## src/rtl/axis_rr_arbiter_regs.sv

```systemverilog
// Packet-granular round-robin merge of NUM_CHANNELS AXI-Stream inputs onto one
// output, with an AXI-Lite slave for enables, status and per-channel packet counters.
module axis_rr_arbiter_regs #(
    parameter int ADDR_WIDTH      = 32,
    parameter int DATA_WIDTH      = 32,
    parameter int STROBE_WIDTH    = DATA_WIDTH / 8,
    parameter int AXIS_DATA_WIDTH = 32,
    parameter int NUM_CHANNELS    = 4
) (
    input  logic                                    i_axi_clk,
    input  logic                                    i_axi_rst,
    input  logic                                    i_awvalid,
    input  logic [ADDR_WIDTH-1:0]                   i_awaddr,
    output logic                                    o_awready,
    input  logic                                    i_wvalid,
    output logic                                    o_wready,
    input  logic [STROBE_WIDTH-1:0]                 i_wstrb,
    input  logic [DATA_WIDTH-1:0]                   i_wdata,
    output logic                                    o_bvalid,
    input  logic                                    i_bready,
    output logic [1:0]                              o_bresp,
    input  logic                                    i_arvalid,
    output logic                                    o_arready,
    input  logic [ADDR_WIDTH-1:0]                   i_araddr,
    output logic                                    o_rvalid,
    input  logic                                    i_rready,
    output logic [1:0]                              o_rresp,
    output logic [DATA_WIDTH-1:0]                   o_rdata,
    input  logic [NUM_CHANNELS-1:0]                 i_axis_in_tvalid,
    output logic [NUM_CHANNELS-1:0]                 o_axis_in_tready,
    input  logic [NUM_CHANNELS-1:0]                 i_axis_in_tlast,
    input  logic [NUM_CHANNELS-1:0]                 i_axis_in_tuser,
    input  logic [NUM_CHANNELS*AXIS_DATA_WIDTH-1:0] i_axis_in_tdata,
    output logic                                    o_axis_out_tvalid,
    input  logic                                    i_axis_out_tready,
    output logic                                    o_axis_out_tlast,
    output logic                                    o_axis_out_tuser,
    output logic [AXIS_DATA_WIDTH-1:0]              o_axis_out_tdata
);

    localparam int GW = (NUM_CHANNELS > 1) ? $clog2(NUM_CHANNELS) : 1;

    typedef enum logic {S_IDLE, S_GRANT} state_e;

    state_e                  state_q, state_d;
    logic [GW-1:0]           grant_q, grant_d, last_grant_q;
    logic                    en_q;
    logic [NUM_CHANNELS-1:0] mask_q;
    logic [31:0]             cnt_q [NUM_CHANNELS];
    logic                    bvalid_q, rvalid_q;
    logic [DATA_WIDTH-1:0]   rdata_q, rd_mux;
    logic                    wr_fire, rd_fire, pkt_done, arb_found;
    logic [5:0]              wr_idx;
    logic [NUM_CHANNELS-1:0] req, clr;
    logic                    unused_sig;

    assign unused_sig = ^{i_awaddr, i_araddr, i_wdata, i_wstrb};

    // Ready is combinational so address and data are always taken together.
    assign wr_fire   = i_awvalid & i_wvalid & ~bvalid_q & ~i_axi_rst;
    assign rd_fire   = i_arvalid & ~rvalid_q & ~i_axi_rst;
    assign wr_idx    = i_awaddr[7:2];
    assign o_awready = wr_fire;
    assign o_wready  = wr_fire;
    assign o_bvalid  = bvalid_q;
    assign o_bresp   = '0;
    assign o_arready = rd_fire;
    assign o_rvalid  = rvalid_q;
    assign o_rresp   = '0;
    assign o_rdata   = rdata_q;

    always_comb begin
        clr = '0;
        if (wr_fire && wr_idx == 6'd2 && i_wstrb[0]) clr = i_wdata[NUM_CHANNELS-1:0];
    end

    always_comb begin
        rd_mux = '0;
        case (i_araddr[7:2])
            6'd0: begin
                rd_mux[0]                = en_q;
                rd_mux[8 +: NUM_CHANNELS] = mask_q;
            end
            6'd1: begin
                rd_mux[GW-1:0] = grant_q;
                rd_mux[8]      = (state_q == S_GRANT);
            end
            default: begin
                for (int unsigned c = 0; c < NUM_CHANNELS; c++)
                    if (i_araddr[7:2] == 6'(4 + c)) rd_mux = cnt_q[c];
            end
        endcase
    end

    always_comb begin
        o_axis_out_tvalid = 1'b0;
        o_axis_out_tlast  = 1'b0;
        o_axis_out_tuser  = 1'b0;
        o_axis_out_tdata  = '0;
        o_axis_in_tready  = '0;
        if (state_q == S_GRANT) begin
            for (int unsigned c = 0; c < NUM_CHANNELS; c++) begin
                if (grant_q == GW'(c)) begin
                    o_axis_out_tvalid   = i_axis_in_tvalid[c];
                    o_axis_out_tlast    = i_axis_in_tlast[c];
                    o_axis_out_tuser    = i_axis_in_tuser[c];
                    o_axis_out_tdata    = i_axis_in_tdata[c*AXIS_DATA_WIDTH +: AXIS_DATA_WIDTH];
                    o_axis_in_tready[c] = i_axis_out_tready;
                end
            end
        end
    end

    assign pkt_done = (state_q == S_GRANT) & o_axis_out_tvalid & i_axis_out_tready & o_axis_out_tlast;
    assign req      = i_axis_in_tvalid & mask_q & {NUM_CHANNELS{en_q}};

    always_comb begin
        state_d   = state_q;
        grant_d   = grant_q;
        arb_found = 1'b0;
        case (state_q)
            S_IDLE: begin
                // Scan starts one past the last winner, so it has lowest priority.
                for (int unsigned k = 1; k <= NUM_CHANNELS; k++) begin
                    if (!arb_found && req[(32'(last_grant_q) + k) % NUM_CHANNELS]) begin
                        arb_found = 1'b1;
                        grant_d   = GW'((32'(last_grant_q) + k) % NUM_CHANNELS);
                        state_d   = S_GRANT;
                    end
                end
            end
            S_GRANT: if (pkt_done) state_d = S_IDLE;
            default: state_d = S_IDLE;
        endcase
    end

    always_ff @(posedge i_axi_clk) begin
        if (i_axi_rst) begin
            state_q      <= S_IDLE;
            grant_q      <= '0;
            last_grant_q <= GW'(NUM_CHANNELS - 1);
        end else begin
            state_q <= state_d;
            grant_q <= grant_d;
            if (pkt_done) last_grant_q <= grant_q;
        end
    end

    always_ff @(posedge i_axi_clk) begin
        if (i_axi_rst) begin
            en_q     <= 1'b0;
            mask_q   <= '0;
            bvalid_q <= 1'b0;
            rvalid_q <= 1'b0;
            rdata_q  <= '0;
            for (int unsigned c = 0; c < NUM_CHANNELS; c++) cnt_q[c] <= '0;
        end else begin
            if (wr_fire && wr_idx == 6'd0) begin
                if (i_wstrb[0]) en_q   <= i_wdata[0];
                if (i_wstrb[1]) mask_q <= i_wdata[8 +: NUM_CHANNELS];
            end
            if (wr_fire)       bvalid_q <= 1'b1;
            else if (i_bready) bvalid_q <= 1'b0;
            if (rd_fire) begin
                rvalid_q <= 1'b1;
                rdata_q  <= rd_mux;
            end else if (i_rready) begin
                rvalid_q <= 1'b0;
            end
            // Clear takes precedence over a same-cycle increment.
            for (int unsigned c = 0; c < NUM_CHANNELS; c++) begin
                if (clr[c])                             cnt_q[c] <= '0;
                else if (pkt_done && grant_q == GW'(c)) cnt_q[c] <= cnt_q[c] + 32'd1;
            end
        end
    end

endmodule
```

## config.mk

```make
export PLATFORM = asap7
export DESIGN_NAME = axis_rr_arbiter_regs
export DESIGN_NICKNAME = d
export VERILOG_FILES = /design/src/rtl/axis_rr_arbiter_regs.sv
export SDC_FILE = /design/constraint.sdc
export NUM_CORES = 1
export LEC_CHECK = 0
export ABC_AREA = 1
export ABC_CLOCK_PERIOD_IN_PS = 523
export BUFFER_PORTS_ARGS = -buffer_cell BUFx2_ASAP7_75t_R
export CORE_ASPECT_RATIO = 0.9
export CORE_UTILIZATION = 60
export CORNER = TC
export DETAILED_ROUTE_END_ITERATION = 16
export GPL_TIMING_DRIVEN = 0
export PLACE_DENSITY = 0.95
export SLEW_MARGIN = 20
export SYNTH_ARGS = -nofsm -noshare
export SYNTH_HDL_FRONTEND = slang
export SYNTH_SLANG_ARGS = --single-unit
export TNS_END_PERCENT = 10
```

## constraint.sdc

```tcl
# times in ps, capacitances in fF
create_clock -name i_axi_clk -period 523 [get_ports i_axi_clk]
set_input_delay 104.6 -clock i_axi_clk [delete_from_list [all_inputs] [get_ports i_axi_clk]]
set_output_delay 104.6 -clock i_axi_clk [all_outputs]
set_load 3 [all_outputs]
```

==> metrics.csv, run 1 <==
metric,value,unit
grt_pass1_wl,6.94,mm
fin_util,0.712,
setup_tns,0,ps
synth-main-ff-cell,DFFHQNx1,
drive_gt1_frac,0.346,
die_h,18.2,um
tightest_slew,109,ps
ys_types,42,
final_hold_viol_count,0,
vias,14182,
drcViolationCount,0,
clkTransAtPathRegs,18,ps
synthArstFlopShare,0,
drt-total-wl,4.57,mm
n_antenna_cell,0,
synth_seq_cells,172,
drtIter0Drc,281,
io_pins,328,
mostFrequentLayoutCells,"BUFx2, INVx1, DFFHQNx1, NOR2x1, NAND2x1",
syn_area,176,um2
cts_resized,0,
critPathKind,flip-flop to primary output,
max-vdd-ir-drop,0.00254,V
rows,59,
power_density,4330,mW/mm2
yosysWarnings,1,
fin_crit,496,ps
gp_congestion,0.647,
period_share,0.949,
cp.arrival,392,ps
setup-violations-final,0,
max_clock_freq,2010,MHz
insertion_delay,88,ps
yosysSeqAreaShare,0.285,
via_per_inst,7.86,
nNetsFinal,1922,
wl_m2,1.51,mm
dieArea,366,um2
critPathBufInv,5,
synthToLayoutAreaGrowth,15.9,%
wl_m3,2.25,mm
status,finished clean,
min_path_type,input pin to flip-flop,
cts_sinks,172,
cp_top_family,buffers and inverters,
drtPass1Iterations,4,
cpPeakStageDelay,78,ps
worstPathMaxFanout,10,
drv_cap,0,
worstPathCellList,INVx4 -> NAND2x1 -> INVx1 -> BUFx2 -> BUFx2 -> AO22x1 -> OA21x2 -> BUFx2,
slew_headroom,0.661,
layout_commonest_cell,BUFx2,
grt_max_degree,17,
h-tree-depth,4,
first_global_vias,13040,
grtUsageTotal,0.148,
initial_core_util,0.614,
numCtsBuffers,17,
grt.overflow.total,0,
r2r_start,grant_q[1],
portBuffers,244,
crit_top_cell,BUFx2,
p_leak,187,nW
cts_setup_buffers,0,
rsz0062_at_grt,false,
syn_inst,1408,
critPathLaunch,grant_q[1],
syn_avg_cell_area,0.125,um2
slowest_stage,DFFHQNx1,
hp-start,i_bready,
critPathCaptureType,primary output,
slew_viol_final,0,
cts_hold_buf,0,
r2r_slack,130,ps
cts_tree,built,
fp.dieW,20.1,um
cts_root_buf,BUFx4,
core-area,286,um2
skew,6.03,ps
wl_per_cell,2.53,um
startpoint_type,flip-flop,
ant_nets,0,
clockBufferDepth,2,
cp.required,418,ps
dpl.hpwl,3.66,mm
routed-wl-m4,671,um
[cells in the mapped netlist (34+ instances only)]
| cell | count | share of area |
|---|---|---|
| OAI21x1 | 70 | 0.046 |
| AND2x2 | 34 | 0.017 |
| AOI21x1 | 56 | 0.037 |
| NAND2x1 | 114 | 0.057 |
| INVx1 | 194 | 0.048 |
| BUFx2 | 53 | 0.022 |
| OA21x2 | 80 | 0.046 |
| AO21x1 | 55 | 0.027 |
| AO22x1 | 68 | 0.051 |
| DFFHQNx1 | 172 | 0.29 |
| AND3x1 | 69 | 0.034 |
| XOR2x2 | 76 | 0.069 |
| NOR2x1 | 117 | 0.058 |
| OAI22x1 | 72 | 0.060 |
[report_power, final]
part / switching, mW / internal (mW) / leakage [nW]
Combinational: 0.0477 / 0.0420 / 140
Clock: 0.169 / 0.223 / 9.25
Sequential: 0.00373 / 0.397 / 37.8
Total: 0.220 / 0.662 / 187
[path summary, 6_finish.rpt]
| check | end | cells past startpoint |
|---|---|---|
| worst min register to register | cnt_q[3][21] | 1 |
| worst min-delay path | o_bvalid | 3 |
| worst max register to register | cnt_q[2][25] | 11 |
| worst max-delay path | o_axis_out_tdata[11] | 8 |
[cells by family after synthesis]
kind of cell / share of synthesized area
and+or+nand+nor: 0.234
xor gates and xnor gates: 0.0793
other: 0.000249
AOI/OAI and AO/OA: 0.312
DFF: 0.285
buffers and inverters: 0.0892
[stage by stage]
stage / instance area, um2 / hold slack [ps] / power (mW) / std cells / setup slack, ps
finish: 204 / 43.7 / 0.883 / 1805 / 26.5
global route: 204 / 39.9 / 0.896 / 1805 / 16.3
CTS: 204 / 42.4 / 0.881 / 1805 / 29.8
detailed placement: 197 / 52.1 / 0.504 / 1773 / 121
global placement: 197 / 50.3 / 0.503 / 1773 / 123
floorplan: 176 / 49.4 / 0.466 / 1411 / 164
[area by class of cell]
type | count | area (um2)
buffer | 71 | 6.40
clock buffer | 22 | 5.19
clock inverter | 10 | 1.46
fill | 1214 | 82.5
inverter | 205 | 9.30
multi-input combinational | 959 | 110
sequential | 172 | 50.2
tap | 118 | 3.44
tie | 4 | 0.175
timing repair buffer | 244 | 17.8
[flip-flops by register name (all words and copies together), names as in the netlist]
signal,cells
cnt_q,128
o_rdata,32
mask_q,4
grant_q,2
last_grant_q,2
en_q,1
o_bvalid,1
o_rvalid,1
state_q,1
[per-layer routing]
metal / part of all wire / track usage / vias to the layer above
M7: 0 / 0 / -
M6: 0.00044 / 0 / 0
M5: 0.030 / 0.0337 / 2
M4: 0.15 / 0.0464 / 137
M3: 0.49 / 0.309 / 1232
M2: 0.33 / 0.328 / 7510
M1: - / - / 5301
[tightest hold or removal path, cell delays in order]
cell    delay (ps)
BUFx2           14
NOR2x1           7
AO21x1          19
(Power assumes the default switching activity.)
==> run 2: changes to the inputs <==
--- a/config.mk
+++ b/config.mk
@@ -14,6 +14,7 @@
 export DETAILED_ROUTE_END_ITERATION = 16
 export GPL_TIMING_DRIVEN = 0
 export PLACE_DENSITY = 0.95
+export SETUP_SLACK_MARGIN = 15.0
 export SLEW_MARGIN = 20
 export SYNTH_ARGS = -nofsm -noshare
 export SYNTH_HDL_FRONTEND = slang
==> constraint.sdc (replaced) <==
# times in ps, capacitances in fF
create_clock -name i_axi_clk -period 523 [get_ports i_axi_clk]
set_input_delay 156.9 -clock i_axi_clk [delete_from_list [all_inputs] [get_ports i_axi_clk]]
set_output_delay 156.9 -clock i_axi_clk [all_outputs]
set_load 3 [all_outputs]
==> run 2 against run 1 <==
Net effect:
- sequential cell count is the same
- sequential share of layout area about the same
- worst hold slack better by 8.0 ps
- power hardly changed
- sequential power barely moved
- non-clock buffer count rose by 1
- global-route usage barely moved
- critical path type unchanged
- setup slack got worse by 5.1 ps
- clock skew is 0.65 ps higher
- largest power group unchanged
- die area stayed put
==> metrics.csv, run 2 (synthesis results as in run 1) <==
metric,value,unit
wl_per_cell,2.54,um
regMostFlops,cnt_q,
r2r_slack,139,ps
tightest_slew,108,ps
cp.required,366,ps
layout_commonest_cell,BUFx2,
cpPeakStageDelay,69,ps
nNetsFinal,1923,
worstPathCellList,BUFx3 -> NOR2x1 -> BUFx3 -> BUFx3 -> AO22x1 -> OA21x2 -> BUFx2,
startpoint_type,flip-flop,
rr_worst_depth,12,
drtPass1Iterations,4,
grtUsageTotal,0.148,
cts_tree,built,
critPathLaunch,grant_q[1],
core-area,286,um2
multi_input_area,110,um2
synthToLayoutAreaGrowth,16.1,%
routed-wl-m4,687,um
grt_max_degree,17,
setup_tns,0,ps
pre_cts_ws,57.4,ps
skew,6.67,ps
power_density,4320,mW/mm2
final_hold_viol_count,0,
grt_pass1_wl,6.95,mm
gp_congestion,0.647,
cp.arrival,345,ps
max-vdd-ir-drop,0.00253,V
critPathCaptureType,primary output,
io_pins,328,
numCtsBuffers,17,
setup-violations-final,0,
fin_crit,502,ps
rsz0062_at_grt,true,
worstPathMaxFanout,10,
wl_m3,2.26,mm
clockBufferDepth,2,
slew_viol_final,0,
portBuffers,244,
cts_sinks,172,
endpoint,o_axis_out_tdata[5],
drv_cap,0,
mostFrequentLayoutCells,"BUFx2, INVx1, DFFHQNx1, NOR2x1, NAND2x1",
slew_headroom,0.663,
wl_m2,1.50,mm
h-tree-depth,4,
drt-total-wl,4.58,mm
fillCellCount,1214,
vias,14253,
ant_nets,0,
rr_endpoint,cnt_q[3][2],
slowest_stage,DFFHQNx2,
crit_top_cell,BUFx3,
initial_core_util,0.614,
rows,59,
grt.overflow.total,0,
seq_area,50.2,um2
largest_reg_flops,128,
first_global_vias,13042,
via_per_inst,7.89,
insertion_delay,88,ps
min_path_type,flip-flop to flip-flop,
critPathKind,flip-flop to primary output,
n_antenna_cell,0,
fp.dieW,20.1,um
status,finished clean,
die_h,18.2,um
cts_root_buf,BUFx4,
period_share,0.959,
max_clock_freq,1990,MHz
drtIter0Drc,236,
dpl.hpwl,3.66,mm
clkTransAtPathRegs,19,ps
setup_slack,21.4,ps
fin_util,0.713,
dieArea,366,um2
p_leak,189,nW
r2r_start,grant_q[1],
drive_gt1_frac,0.348,
drcViolationCount,0,
## run 2: cell count changes in the layout (fill, tap and decap cells not counted), sizes merged
cell and change:
BUF +1
## run 2: worst min-delay path by stage
stage,depth (start not counted),endpoint,startpoint,slack [ps]
after floorplan,1,cnt_q[3][21],cnt_q[3][21],49
after global placement,1,cnt_q[3][21],cnt_q[3][21],50
after detailed placement,1,cnt_q[3][21],cnt_q[3][21],52
after CTS,1,cnt_q[3][21],cnt_q[3][21],52
after global routing,1,cnt_q[3][21],cnt_q[3][21],54
final,1,cnt_q[3][21],cnt_q[3][21],52
## run 2: layout make-up
cell class              instances  area share
plain buffers                  71      0.0321
clock buffers                  22      0.0254
clock inverters                10     0.00714
inverters                     205      0.0456
multi-input cells             959       0.539
flip-flops and latches        172       0.246
well taps                     118      0.0168
tie cells                       4    0.000856
repair buffers                245      0.0875
## run 2: power breakdown
part | switching [mW] | total, mW | leakage (nW) | internal (mW)
Combinational | 0.0478 | 0.0899 | 141 | 0.0420
Clock | 0.169 | 0.392 | 9.25 | 0.223
Sequential | 0.00372 | 0.400 | 37.9 | 0.397
## run 2: metrics by stage
stage                     total power, mW  cell area (um2)  hold WS, ps  cells
after floorplan                     0.466              176         49.4   1411
after detailed placement            0.504              197         52.1   1773
after CTS                           0.881              204         51.9   1806
final                               0.883              204         51.7   1806
after global routing                0.896              204         54.2   1806
after global placement              0.503              197         50.3   1773
## run 2: metal layers
layer	vias up	track usage	share of wire
M1	5303	-	-
M2	7552	0.327	0.33
M3	1267	0.310	0.49
M4	129	0.0465	0.15
M5	2	0.0329	0.028
M6	0	0	0.00044
M7	-	0	0
## run 2: timing repair
item	4_1_cts	5_1_grt
setup buffers	1	0
setup endpoints to repair	33	29
gates resized for setup	6	5
hold buffers	0	0
## run 2: worst max-delay path: cells and delay by family (launching register included)
kind / cells / cell delay [ps]
and+or+nand+nor: 1 / 16
AOI/OAI and AO/OA: 2 / 55
buffers and inverters: 4 / 113
DFF: 1 / 69
